## src/rtl/hu_audio_dma_pkg.sv

```systemverilog
// Shared types and constants for the audio encoder DMA read/unpack stage.
package hu_audio_dma_pkg;
  localparam int DMA_W   = 64;
  localparam int SMP_W   = 32;
  localparam int BURST_W = 16;

  localparam logic [2:0] DMA_SIZE_64 = 3'b011;

  typedef enum logic [2:0] {IDLE, REQ, DATA, DRAIN, DONE} state_t;

  typedef struct packed {
    logic [2:0]  size;
    logic [31:0] length;
    logic [31:0] index;
  } dma_ctrl_msg_t;
endpackage

```

## src/rtl/hu_audio_dma_rd_unpack_if.sv

```systemverilog
// ESP DMA read channels plus the outgoing sample stream.
interface hu_audio_dma_rd_unpack_if;
  import hu_audio_dma_pkg::*;

  logic              dma_read_ctrl_valid;
  logic              dma_read_ctrl_ready;
  logic [31:0]       dma_read_ctrl_data_index;
  logic [31:0]       dma_read_ctrl_data_length;
  logic [2:0]        dma_read_ctrl_data_size;
  logic              dma_read_chnl_valid;
  logic              dma_read_chnl_ready;
  logic [DMA_W-1:0]  dma_read_chnl_data;
  logic              smp_valid;
  logic              smp_ready;
  logic [SMP_W-1:0]  smp_data;
  logic              smp_last;

  modport master (
    output dma_read_ctrl_valid, dma_read_ctrl_data_index, dma_read_ctrl_data_length,
           dma_read_ctrl_data_size, dma_read_chnl_ready, smp_valid, smp_data, smp_last,
    input  dma_read_ctrl_ready, dma_read_chnl_valid, dma_read_chnl_data, smp_ready
  );

  modport slave (
    input  dma_read_ctrl_valid, dma_read_ctrl_data_index, dma_read_ctrl_data_length,
           dma_read_ctrl_data_size, dma_read_chnl_ready, smp_valid, smp_data, smp_last,
    output dma_read_ctrl_ready, dma_read_chnl_valid, dma_read_chnl_data, smp_ready
  );
endinterface

```

## src/rtl/hu_audio_beat_unpack.sv

```systemverilog
// Holds one DMA beat and emits it as two samples, low half first.
module hu_audio_beat_unpack #(
  parameter int DMA_W = 64,
  parameter int SMP_W = 32
) (
  input  logic             clk,
  input  logic             rst,
  input  logic             en,
  input  logic             drop_hi,
  input  logic             beat_valid,
  input  logic [DMA_W-1:0] beat_data,
  output logic             beat_ready,
  output logic             smp_valid,
  output logic [SMP_W-1:0] smp_data,
  input  logic             smp_ready
);
  logic [DMA_W-1:0] beat_q;
  logic             lo_pend, hi_pend;
  logic             beat_hs, smp_hs;

  assign smp_valid = lo_pend | hi_pend;
  assign smp_data  = lo_pend ? beat_q[SMP_W-1:0] : beat_q[DMA_W-1:SMP_W];
  assign smp_hs    = smp_valid & smp_ready;
  // A new beat may replace a lone high half in the cycle it is consumed.
  assign beat_ready = en & ~lo_pend & (~hi_pend | smp_ready);
  assign beat_hs    = beat_valid & beat_ready;

  always_ff @(posedge clk or negedge rst) begin
    if (!rst) begin
      beat_q  <= '0;
      lo_pend <= 1'b0;
      hi_pend <= 1'b0;
    end else if (beat_hs) begin
      beat_q  <= beat_data;
      lo_pend <= 1'b1;
      hi_pend <= ~drop_hi;
    end else if (smp_hs) begin
      if (lo_pend) lo_pend <= 1'b0;
      else         hi_pend <= 1'b0;
    end
  end
endmodule

```

## src/rtl/hu_audio_dma_rd_unpack.sv

```systemverilog
// DMA burst-read sequencer feeding the beat unpacker; owns the FSM and counters.
module hu_audio_dma_rd_unpack import hu_audio_dma_pkg::*; #(
  parameter int DMA_W   = 64,
  parameter int SMP_W   = 32,
  parameter int BURST_W = 16
) (
  input  logic               clk,
  input  logic               rst,
  input  logic               start,
  input  logic [31:0]        cfg_base_index,
  input  logic [31:0]        cfg_num_samples,
  input  logic [BURST_W-1:0] cfg_burst_beats,
  output logic               busy,
  output logic               done,
  hu_audio_dma_rd_unpack_if.master bus
);
  state_t        state, state_nx;
  logic [31:0]   next_index, beats_left, smp_left, burst_cnt, burst_r, req_len;
  logic          odd_r;
  logic [32:0]   beats_sum;
  logic          ctrl_hs, beat_hs, smp_hs, last_beat, drop_hi;
  dma_ctrl_msg_t msg;

  assign beats_sum = {1'b0, cfg_num_samples} + 33'd1;
  assign req_len   = (burst_r < beats_left) ? burst_r : beats_left;
  assign msg       = '{size: DMA_SIZE_64, length: req_len, index: next_index};

  assign bus.dma_read_ctrl_valid       = (state == REQ);
  assign bus.dma_read_ctrl_data_index  = msg.index;
  assign bus.dma_read_ctrl_data_length = msg.length;
  assign bus.dma_read_ctrl_data_size   = msg.size;
  assign bus.smp_last                  = bus.smp_valid & (smp_left == 32'd1);

  assign ctrl_hs   = bus.dma_read_ctrl_valid & bus.dma_read_ctrl_ready;
  assign beat_hs   = bus.dma_read_chnl_valid & bus.dma_read_chnl_ready;
  assign smp_hs    = bus.smp_valid & bus.smp_ready;
  assign last_beat = (burst_cnt == 32'd1);
  // Odd counts: the final beat's high half is never a real sample.
  assign drop_hi   = odd_r & last_beat & (beats_left == 32'd0);

  assign busy = (state == REQ) | (state == DATA) | (state == DRAIN);
  assign done = (state == DONE);

  hu_audio_beat_unpack #(.DMA_W(DMA_W), .SMP_W(SMP_W)) u_unpack (
    .clk        (clk),
    .rst        (rst),
    .en         (state == DATA),
    .drop_hi    (drop_hi),
    .beat_valid (bus.dma_read_chnl_valid),
    .beat_data  (bus.dma_read_chnl_data),
    .beat_ready (bus.dma_read_chnl_ready),
    .smp_valid  (bus.smp_valid),
    .smp_data   (bus.smp_data),
    .smp_ready  (bus.smp_ready)
  );

  always_ff @(posedge clk or negedge rst) begin
    if (!rst) state <= IDLE;
    else      state <= state_nx;
  end

  always_comb begin
    state_nx = state;
    unique case (state)
      IDLE:  if (start) state_nx = (cfg_num_samples == 32'd0) ? DONE : REQ;
      REQ:   if (ctrl_hs) state_nx = DATA;
      DATA:  if (beat_hs && last_beat) state_nx = (beats_left != 32'd0) ? REQ : DRAIN;
      DRAIN: if (smp_hs && smp_left == 32'd1) state_nx = DONE;
      DONE:  state_nx = IDLE;
      default: state_nx = IDLE;
    endcase
  end

  always_ff @(posedge clk or negedge rst) begin
    if (!rst) begin
      next_index <= '0;
      beats_left <= '0;
      smp_left   <= '0;
      burst_cnt  <= '0;
      burst_r    <= '0;
      odd_r      <= 1'b0;
    end else begin
      if (state == IDLE && start) begin
        next_index <= cfg_base_index;
        beats_left <= beats_sum[32:1];
        smp_left   <= cfg_num_samples;
        burst_r    <= (cfg_burst_beats == '0) ? 32'd1
                      : {{(32-BURST_W){1'b0}}, cfg_burst_beats};
        odd_r      <= cfg_num_samples[0];
      end else if (smp_hs) begin
        smp_left <= smp_left - 32'd1;
      end
      if (ctrl_hs) begin
        burst_cnt  <= req_len;
        next_index <= next_index + req_len;
        beats_left <= beats_left - req_len;
      end else if (beat_hs) begin
        burst_cnt  <= burst_cnt - 32'd1;
      end
    end
  end
endmodule

```

## src/flat_wrapper.sv

```systemverilog
// flat-port wrapper written by rule: the top's interface ports become plain ports
module hu_audio_dma_rd_unpack_flat import hu_audio_dma_pkg::*;
#(
  parameter int DMA_W   = 64,
  parameter int SMP_W   = 32,
  parameter int BURST_W = 16
)
  (clk, rst, start, cfg_base_index, cfg_num_samples, cfg_burst_beats, busy, done, bus_dma_read_ctrl_valid, bus_dma_read_ctrl_data_index, bus_dma_read_ctrl_data_length, bus_dma_read_ctrl_data_size, bus_dma_read_chnl_ready, bus_smp_valid, bus_smp_data, bus_smp_last, bus_dma_read_ctrl_ready, bus_dma_read_chnl_valid, bus_dma_read_chnl_data, bus_smp_ready);
  hu_audio_dma_rd_unpack_if bus_i ();
  input  logic clk;
  input  logic rst;
  input  logic start;
  input  logic [31:0] cfg_base_index;
  input  logic [31:0] cfg_num_samples;
  input  logic [BURST_W-1:0] cfg_burst_beats;
  output logic busy;
  output logic done;
  output wire logic [$bits(bus_i.dma_read_ctrl_valid)-1:0] bus_dma_read_ctrl_valid;
  output wire logic [$bits(bus_i.dma_read_ctrl_data_index)-1:0] bus_dma_read_ctrl_data_index;
  output wire logic [$bits(bus_i.dma_read_ctrl_data_length)-1:0] bus_dma_read_ctrl_data_length;
  output wire logic [$bits(bus_i.dma_read_ctrl_data_size)-1:0] bus_dma_read_ctrl_data_size;
  output wire logic [$bits(bus_i.dma_read_chnl_ready)-1:0] bus_dma_read_chnl_ready;
  output wire logic [$bits(bus_i.smp_valid)-1:0] bus_smp_valid;
  output wire logic [$bits(bus_i.smp_data)-1:0] bus_smp_data;
  output wire logic [$bits(bus_i.smp_last)-1:0] bus_smp_last;
  input wire logic [$bits(bus_i.dma_read_ctrl_ready)-1:0] bus_dma_read_ctrl_ready;
  input wire logic [$bits(bus_i.dma_read_chnl_valid)-1:0] bus_dma_read_chnl_valid;
  input wire logic [$bits(bus_i.dma_read_chnl_data)-1:0] bus_dma_read_chnl_data;
  input wire logic [$bits(bus_i.smp_ready)-1:0] bus_smp_ready;
  assign bus_dma_read_ctrl_valid = bus_i.dma_read_ctrl_valid;
  assign bus_dma_read_ctrl_data_index = bus_i.dma_read_ctrl_data_index;
  assign bus_dma_read_ctrl_data_length = bus_i.dma_read_ctrl_data_length;
  assign bus_dma_read_ctrl_data_size = bus_i.dma_read_ctrl_data_size;
  assign bus_dma_read_chnl_ready = bus_i.dma_read_chnl_ready;
  assign bus_smp_valid = bus_i.smp_valid;
  assign bus_smp_data = bus_i.smp_data;
  assign bus_smp_last = bus_i.smp_last;
  assign bus_i.dma_read_ctrl_ready = bus_dma_read_ctrl_ready;
  assign bus_i.dma_read_chnl_valid = bus_dma_read_chnl_valid;
  assign bus_i.dma_read_chnl_data = bus_dma_read_chnl_data;
  assign bus_i.smp_ready = bus_smp_ready;
  hu_audio_dma_rd_unpack #(.DMA_W(DMA_W), .SMP_W(SMP_W), .BURST_W(BURST_W)) u_core (.clk(clk), .rst(rst), .start(start), .cfg_base_index(cfg_base_index), .cfg_num_samples(cfg_num_samples), .cfg_burst_beats(cfg_burst_beats), .busy(busy), .done(done), .bus(bus_i));
endmodule
```

## config.mk

```make
export PLATFORM = ihp-sg13g2
export DESIGN_NAME = hu_audio_dma_rd_unpack_flat
export DESIGN_NICKNAME = d
export VERILOG_FILES = /design/src/rtl/hu_audio_dma_pkg.sv /design/src/rtl/hu_audio_dma_rd_unpack_if.sv /design/src/rtl/hu_audio_beat_unpack.sv /design/src/rtl/hu_audio_dma_rd_unpack.sv /design/src/flat_wrapper.sv
export SDC_FILE = /design/constraint.sdc
export NUM_CORES = 1
export LEC_CHECK = 0
export ABC_AREA = 1
export BUFFER_PORTS_ARGS = -buffer_cell sg13g2_buf_4
export CAP_MARGIN = 20
export CORE_MARGIN = 20
export CORE_UTILIZATION = 62
export DETAILED_ROUTE_END_ITERATION = 16
export PLACE_DENSITY = 0.89
export SYNTH_ARGS = -nofsm -noshare
export SYNTH_HDL_FRONTEND = slang
export SYNTH_SLANG_ARGS = --single-unit
```

## constraint.sdc

```tcl
create_clock -name clk -period 6.2 [get_ports clk]
set_input_delay 0 -clock clk [delete_from_list [all_inputs] [get_ports clk]]
set_output_delay 0 -clock clk [all_outputs]
set_load 0.05 [all_outputs]
```

# Word level (Yosys, flattened, before mapping)
# Index checks and enable logic that the tools add are counted.
# word_totals
ff_bits,230
# op_classes
bitwise,15
n_eq_ne,11
addsub,5
muxes,23
magnitude_cmp,1
reduce_logical,14
# ops
cell,count
$mux 32,10
$eq 32x1->1 const B,2
$logic_not 32->1,2
$sub 32x1->32 const B,2
$add 32x1->33 const B,1
$add 32x32->32,1
$lt 32x32->1,1
$reduce_bool 32->1,1
$sub 32x32->32,1
$logic_not 16->1,1
$mux 16,1
$mux 3,5
$pmux 3 s4,1
$and 1x1->1,8
$reduce_bool 2->1,4
$eq 3x2->1 const B,2
$ne 2x2->1 const B,3
$mux 1,5
$ne 2x1->1 const B,2
$or 1x1->1,4
$reduce_and 4->1,1
$eq 3x1->1 const B,1
$eq 3x3->1 const B,1
$logic_and 1x1->1,3
other kinds (4),6

# Logic depth before layout (Yosys ltp)
# Gate-level depths: netlist (run 1).
# logic_depth
word_depth,7
ltp_mapped,39

# By module
# A second synthesis (run 1) with hierarchy kept.
# hier_totals
hier_cells,1775
area_unflattened_um2,24450.4
# modules_own_cells
mod,seq_area_each_um2,area_each_um2,n_inst,cells_each
hu_audio_dma_rd_unpack,7250.3,18684.2,1,1444
hu_audio_beat_unpack,3233.3,5766.2,1,331

# Worst setup path after synthesis (run 1)
# OpenSTA, ideal clock, no wires.
# synth_path
kind,reg-to-reg
from,register u_core.burst_r[3]
to,register u_core.next_index[22] (netlist: u_core.bus.dma_read_ctrl_data_index[22])
required_time_ns,6.081
path_slack_ns,3.462
setup_time_ns,0.119
arrival_time_ns,2.619
n_path_buf,3
synth_period_minus_slack_ns,2.738
stages_incl_launch_ff,35
path_cell_list,dfrbpq_1 > inv_4 > nor2_1 > nor2_1 > nand2_1 > nand2_1 > nand2_1 > nand2_1 > nand2_1 > nand2_1 > nand2_1 > nand2_2 > nand2_2 > nand2_2 > buf_8 > inv_2 > buf_1 > nor2_1 > a21oi_1 > inv_1 > nand2_1 > nand2b_1 > nor2_1 > nand2_2 > nand2_1 > nand2_2 > nand2_2 > nand3_1 > buf_4 > nor2_2 > nand3_1 > nand2b_1 > nand2_1 > nand2_1 > nand2_1
# synth_via
elab_chain_cells,4
# synth_lines
element,line,rtl
"start, declared",hu_audio_dma_rd_unpack.sv:18,"logic [31:0] next_index, beats_left, smp_left, burst_cnt, burst_r, req_len;"
"start signal, assigned",hu_audio_dma_rd_unpack.sv:87,burst_r <= (cfg_burst_beats == '0) ? 32'd1
$lt 32x32->1,hu_audio_dma_rd_unpack.sv:25,assign req_len = (burst_r < beats_left) ? burst_r : beats_left;
$mux 32,hu_audio_dma_rd_unpack.sv:25,
via bus_dma_read_ctrl_data_length[10],flat_wrapper.sv:20,output wire logic [$bits(bus_i.dma_read_ctrl_data_length)-1:0] bus_dma_read_ctrl_data_length;
$add 32x32->32,hu_audio_dma_rd_unpack.sv:95,next_index <= next_index + req_len;
$mux 32,hu_audio_dma_rd_unpack.sv:93,if (ctrl_hs) begin
"end signal, assigned",hu_audio_dma_rd_unpack.sv:84,next_index <= cfg_base_index;
"end signal, assigned",hu_audio_dma_rd_unpack.sv:95,
"end, declared",hu_audio_dma_rd_unpack.sv:18,
# The timed path passes the listed nets, and every way through them passes these cells.
# A chain may end at the register's enable or synchronous reset.

# Worst setup path in the final report (run 1)
# layout_path
from,register u_core.burst_r[2]
to,register u_core.next_index[28] (netlist: u_core.bus.dma_read_ctrl_data_index[28])
# layout_via
elab_chain_cells,4
# layout_lines
element,line
$lt 32x32->1,hu_audio_dma_rd_unpack.sv:25
$mux 32 (*),hu_audio_dma_rd_unpack.sv:25
$add 32x32->32 (*),hu_audio_dma_rd_unpack.sv:95
$mux 32 (*),hu_audio_dma_rd_unpack.sv:93
# Every way passes the cells marked *; elsewhere a longest branch is shown, timed or not.

==> results of run 1 <==
==> synth_stat cells, drive strengths merged <==
master  number  area, um^2
nand2b      28         254
and3         3        38.1
a21o        14         178
or2          2        20.0
inv        190        1070
nand3       69         626
nand3b       6        76.2
tiehi        1        7.26
nand4       14         152
buf         84         719
nor3        36         377
a21oi       81         746
nand2      231        1760
xor2        20         290
o21ai      145        1320
nor2b       26         240
dfrbpq     214       10500
xnor2       51         740
a221oi      14         203
tielo        1        7.26
mux2        97        1760
or4          1        14.5
nor4        27         305
a22oi       69         749
nor2       196        1500
and2         7        67.1
==> metrics by stage <==
stage | instances | area (um^2) | power, mW
after floorplan | 1644 | 23800 | 5.15
final | 2089 | 31100 | 7.49
after detailed placement | 1909 | 27300 | 6.15
after global routing | 2089 | 31100 | 7.81
after global placement | 1909 | 27300 | 6.04
after CTS | 2089 | 31100 | 7.36
==> state kept, by name, indices dropped and copies added, names as in the netlist <==
signal and flops:
u_core.beats_left 32, u_core.burst_cnt 32, u_core.burst_r 16, u_core.bus.dma_read_ctrl_data_index 32
u_core.odd_r 1, u_core.smp_left 32, u_core.state 3, u_core.u_unpack.beat_q 64
u_core.u_unpack.hi_pend 1, u_core.u_unpack.lo_pend 1
==> layout make-up <==
cell class                 count  area [um^2]  area share (%)
tie                           19          138           0.443
clock buffer                  33         1390            4.46
sequential                   214        10500            33.7
timing repair buffer         495         6620            21.3
clock inverter                 1         7.26          0.0233
inverter                     190         1070            3.43
multi-input combinational   1137        11400            36.7
==> worst max-delay path, delay by kind of cell (launching register included) <==
| kind | cells | cell delay, ns |
|---|---|---|
| AOI/OAI and AO/OA | 1 | 0.23 |
| DFF | 1 | 0.21 |
| and+or+nand+nor | 30 | 2.57 |
| buffers and inverters | 3 | 0.39 |
==> per-layer routing <==
metal   part of all wire, %  up-vias  GRT usage [%]
Metal2                   51     6427           39.5
Metal1                    -     6503              -
Metal4                  7.6        8          0.912
Metal5                0.044        -              0
Metal3                   41      731           20.9
==> power groups by stage <==
stage / Clock [mW] / Combinational [mW] / Sequential, mW
after floorplan: 0 / 2.01 / 3.13
after global placement: 0 / 3.00 / 3.04
after detailed placement: 0 / 3.07 / 3.08
after CTS: 1.11 / 3.18 / 3.07
after global routing: 1.16 / 3.51 / 3.14
final: 1.12 / 3.27 / 3.10
==> cells by family after synthesis <==
kind of cell	after synthesis	share of synthesized area, %
AND/OR/NAND/NOR	646	22.9
AO/OA/AOI/OAI	323	13.5
flip-flops	214	44.2
XOR/XNOR	71	4.35
buffers and inverters	274	7.54
other	2	0.0613
multiplexers	97	7.43
==> worst min-delay path by stage <==
stage / start / to / slack (ns) / cells past startpoint
final: bus_dma_read_ctrl_ready / u_core.state[2]$_DFFE_PN0P_ / 0.02 / 4
after detailed placement: bus_smp_ready / u_core.u_unpack.lo_pend$_DFFE_PN0P_ / 0.17 / 2
after CTS: bus_dma_read_ctrl_ready / u_core.state[2]$_DFFE_PN0P_ / 0.007 / 4
after global routing: bus_dma_read_ctrl_ready / u_core.state[2]$_DFFE_PN0P_ / 0.03 / 4
after global placement: bus_smp_ready / u_core.u_unpack.lo_pend$_DFFE_PN0P_ / 0.17 / 2
after floorplan: bus_smp_ready / u_core.u_unpack.lo_pend$_DFFE_PN0P_ / 0.07 / 1
==> repair_timing <==
action	in CTS	in global routing
endpoints found under the hold margin	159	0
endpoints found under the setup margin	0	0
hold buffers	146	0
==> impl_results.md, run 1 <==
* Clock Power Share at 15.0%
* Clock skew at 0.0128 ns
* Final min period at 3.50 ns
* Logic gate share of total power at 43.7%
* Post-DP HPWL at 45600 um
* CTS Buf Count at 32
* Critical Path Max Stage Delay at 0.29 ns
* Root Driver: buf_8
* RR Endpoint: u_core.bus.dma_read_ctrl_data_index[28]$_DFFE_PN0P_
* DR WL Metal4 at 4820 um
* Metal3 Wirelength at 26200 um
* Total I/O pin count at 255
* Initial Utilization at 63.1%
* Antenna Cells at 0
* DIE HEIGHT at 236 um
* RSZ-0062 raised after global routing: no
* Setup TNS at 0 ns
* Yosys cell types at 40
* Via density at 6.54
* Layout cell share with drive strength beyond 1 at 16.3%
* Switch Pwr at 2.78 mW
* Avg WL per Cell at 30.5 um
* Initial antenna violation count at 0
* Pint at 4.71 mW
* R2R cell count at 34
* Rows at 51
* Floorplan core area at 37600 um^2
* Worst Hold Class: in2reg
* H-tree levels at 2
* Post-Syn Area at 23700 um^2
* Max-slew violations at 0
* Crit path kind: reg2reg
* Yosys reg bits at 214
* Largest net degree at the start of global routing at 9
* Syn_area_per_cell at 14.6 um^2
* Pre-Repair DR Iteration Count at 7
* Power Density at 241 nW/um^2
* Worst Path Arrival at 3.68 ns
* Remaining DRCs at 0
* Outcome: complete, no violations
* Worst r2r src: u_core.burst_r[2]$_DFFE_PN0P_
* Pre-CTS setup slack at 2.88 ns
* Period utilization at 56.5%
* Leakage Power at 706 nW
* Die ar. at 55500 um^2
* Worst-Margin Slew at 0.494 ns
* Highest-count cells in the layout ignoring fill and taps: buf_4 (235), dfrbpq_1 (214), nand2_1 (207)
* Setup crit start kind: flip-flop
* CP startpoint: u_core.burst_r[2]$_DFFE_PN0P_
* ANT nets after route at 0
* Fillers at 1299
* R2r setup slk at 2.70 ns
* Slowest CP cell: nand4_1
* Synth Warn # at 1
* Grt ovf at 0
* First-iteration detailed-routing DRC count at 1280
* Routability congestion estimate from global placement at 0.539
* Syn Inst Count at 1627
* Max-fanout violation count at 0
* Wl on Metal2 at 32600 um
* Vias at 13700
* Final WS setup at 2.70 ns
* Setup Fix Bufs, Post-CTS at 0
* Post-synthesis sequential area ratio at 44.2%
* Clock Tree Buf Depth at 3
* Post-CTS sizing at 0
* Reg power frac at 41.3%
* Final design utilization at 82.8%
* Clock transition at the registers of the reported paths at 0.03 ns
* P&R area growth vs syn at 31.3%
* Global-route wire length before repair at 95400 um
* Slew HR at 80.3%
* Worst skew pair latency at 0.31 ns
* Crit path capture type: flip-flop
* CP required at 6.38 ns
* Gr usage total at 14.8%
* Vias in the first global route at 13100
* Number of clock sinks at 214
* Sw frac at 37.1%
* Final hold slack at 0.0215 ns
* DRT Wirelength at 63700 um
* Hold Violations, Final at 0
* CTS tree: done
* Commonest non-fill, non-tap cell in the layout: buf_4
* CP Capture Point: u_core.bus.dma_read_ctrl_data_index[28]$_DFFE_PN0P_
* Worst Path Max Fanout at 8
* Cell mode on critical path: nand2_1
* # nets final at 2239
* Setup violators final at 0
* Tap cells at 0
* Worst ir drop on vdd at 4.79 mV
* Die width at 236 um
* Fmax at 0.285 GHz
* Max-Cap Viols at 0
* Buffers on Ports at 235
No activity file was read; power rests on OpenSTA's default activity.
==> run 2, diff against run 1 <==
- CORE_UTILIZATION: 62 -> 57
- PLACE_DENSITY: 0.89 -> 0.82
- clock period: 6.2 -> 3.5 ns (I/O delays scaled with it)
==> impl_results.md, run 2 (synthesis results as in run 1) <==
* Worst Hold Class: in2reg
* Outcome: complete, no violations
* Post-DP HPWL at 45000 um
* Initial Utilization at 58.1%
* Vias in the first global route at 13100
* Hold Violations, Final at 0
* Worst Path Max Fanout at 8
* H-tree levels at 2
* Clock skew at 0.0166 ns
* DR WL Metal4 at 3910 um
* Clock Tree Buf Depth at 3
* Largest net degree at the start of global routing at 9
* Max-fanout violation count at 0
* Global-route wire length before repair at 93100 um
* Power Density at 422 nW/um^2
* Fmax at 0.316 GHz
* Grt ovf at 0
* Setup violators final at 0
* First-iteration detailed-routing DRC count at 1144
* DRT Wirelength at 61300 um
* Crit path capture type: flip-flop
* Final hold slack at 0.0243 ns
* Highest-count cells in the layout ignoring fill and taps: buf_4 (238), dfrbpq_1 (214), nand2_1 (207)
* Final WS setup at 0.334 ns
* Period utilization at 90.5%
* Buffers on Ports at 235
* Number of clock sinks at 214
* Max-Cap Viols at 0
* Root Driver: buf_8
* Max-slew violations at 0
* DIE HEIGHT at 244 um
* Leakage Power at 879 nW
* Clock transition at the registers of the reported paths at 0.03 ns
* Layout cell share with drive strength beyond 1 at 16.4%
* Total I/O pin count at 255
* P&R area growth vs syn at 32.0%
* Slew HR at 82.9%
* Crit path kind: reg2reg
* Worst skew pair latency at 0.31 ns
* ANT nets after route at 0
* Final min period at 3.17 ns
* Setup TNS at 0 ns
* Wl on Metal2 at 32200 um
* Initial antenna violation count at 0
* Critical Path Max Stage Delay at 0.21 ns
* Pre-CTS setup slack at 0.225 ns
* Worst Path Arrival at 3.34 ns
* Rows at 53
* Pre-Repair DR Iteration Count at 5
* Final Instance Count excl. Fillers at 2105
* Worst-Margin Slew at 0.429 ns
* Commonest non-fill, non-tap cell in the layout: buf_4
* Die ar. at 59500 um^2
* CP required at 3.68 ns
* Antenna Cells at 0
* Biggest register: u_core.u_unpack.beat_q
* Via density at 6.34
* Slowest CP cell: dfrbpq_1
* CTS Buf Count at 32
* Placed Cells at 1916
* Worst ir drop on vdd at 8.18 mV
* Gr usage total at 13.4%
* CTS tree: done
* Routability congestion estimate from global placement at 0.515
* Metal3 Wirelength at 25200 um
* Setup crit start kind: flip-flop
* Tap cells at 0
* Vias at 13300
* # nets final at 2255
* Floorplan core area at 40800 um^2
* Avg WL per Cell at 29.1 um
* Max reg flops at 64
* Die width at 244 um
* Remaining DRCs at 0
run 2: cell count changes in the layout (fill, tap and decap cells not counted):
cell and change:
nor2b_2 +1, nor2b_1 -1, buf_2 +1, buf_4 +3, buf_1 +11, dlygate4sd3_1 +1
run 2: area by class of cell:
cell class	instances	area, um^2
clock buffers	33	1390
clock inverters	1	7.26
fillers	1638	9500
inverters	190	1070
multi-input cells	1137	11400
flip-flops and latches	214	10500
tie cells	19	138
repair buffers	511	6770
run 2: final timing paths:
| check | depth (start not counted) | start | end | slack, ns |
|---|---|---|---|---|
| max in group asynchronous | 6 | rst | u_core.burst_r[9]$_DFFE_PN0P_ | 2.17 |
| min reg2reg | 1 | u_core.burst_cnt[23]$_DFFE_PN0P_ | u_core.burst_cnt[23]$_DFFE_PN0P_ | 0.29 |
| max | 29 | u_core.beats_left[7]$_DFFE_PN0P_ | u_core.bus.dma_read_ctrl_data_index[30]$_DFFE_PN0P_ | 0.33 |
| min in group asynchronous | 2 | rst | u_core.bus.dma_read_ctrl_data_index[31]$_DFFE_PN0P_ | 0.29 |
| min | 4 | bus_dma_read_ctrl_ready | u_core.state[2]$_DFFE_PN0P_ | 0.02 |
| max reg2reg | 29 | u_core.beats_left[7]$_DFFE_PN0P_ | u_core.bus.dma_read_ctrl_data_index[30]$_DFFE_PN0P_ | 0.33 |
run 2: worst max-delay path: cells and delay by family, from the launching register on:
kind,cells,cell delay [ns]
AO/OA/AOI/OAI,2,0.25
flip-flops,1,0.21
AND/OR/NAND/NOR,20,1.73
buffers and inverters,7,0.84
run 2: repair_timing:
item                                    CTS  global route
hold buffers                            147             0
setup buffers                             0             8
hold endpoints to repair                162             0
endpoints found under the setup margin    0            20
gates resized for setup                   0             2
run 2: through the flow:
step	power [mW]	cell area (um^2)	util, %
6_report	13.2	31300	76.7
5_1_grt	13.8	31300	76.7
3_5_place_dp	10.9	27400	67.2
4_1_cts	13.0	31200	76.5
3_3_place_gp	10.7	27400	67.2
2_1_floorplan	9.12	23800	-
run 2: routing by layer:
metal | share of wire, % | GRT usage [%]
Metal4 | 6.4 | 0.771
Metal5 | 0 | 0
Metal2 | 52 | 35.2
Metal3 | 41 | 19.5
run 2: power breakdown:
group | internal, mW | total (mW) | switching, mW
logic | 2.24 | 5.74 | 3.50
clock network | 1.26 | 1.99 | 0.729
registers | 4.86 | 5.46 | 0.604
total | 8.36 | 13.2 | 4.83
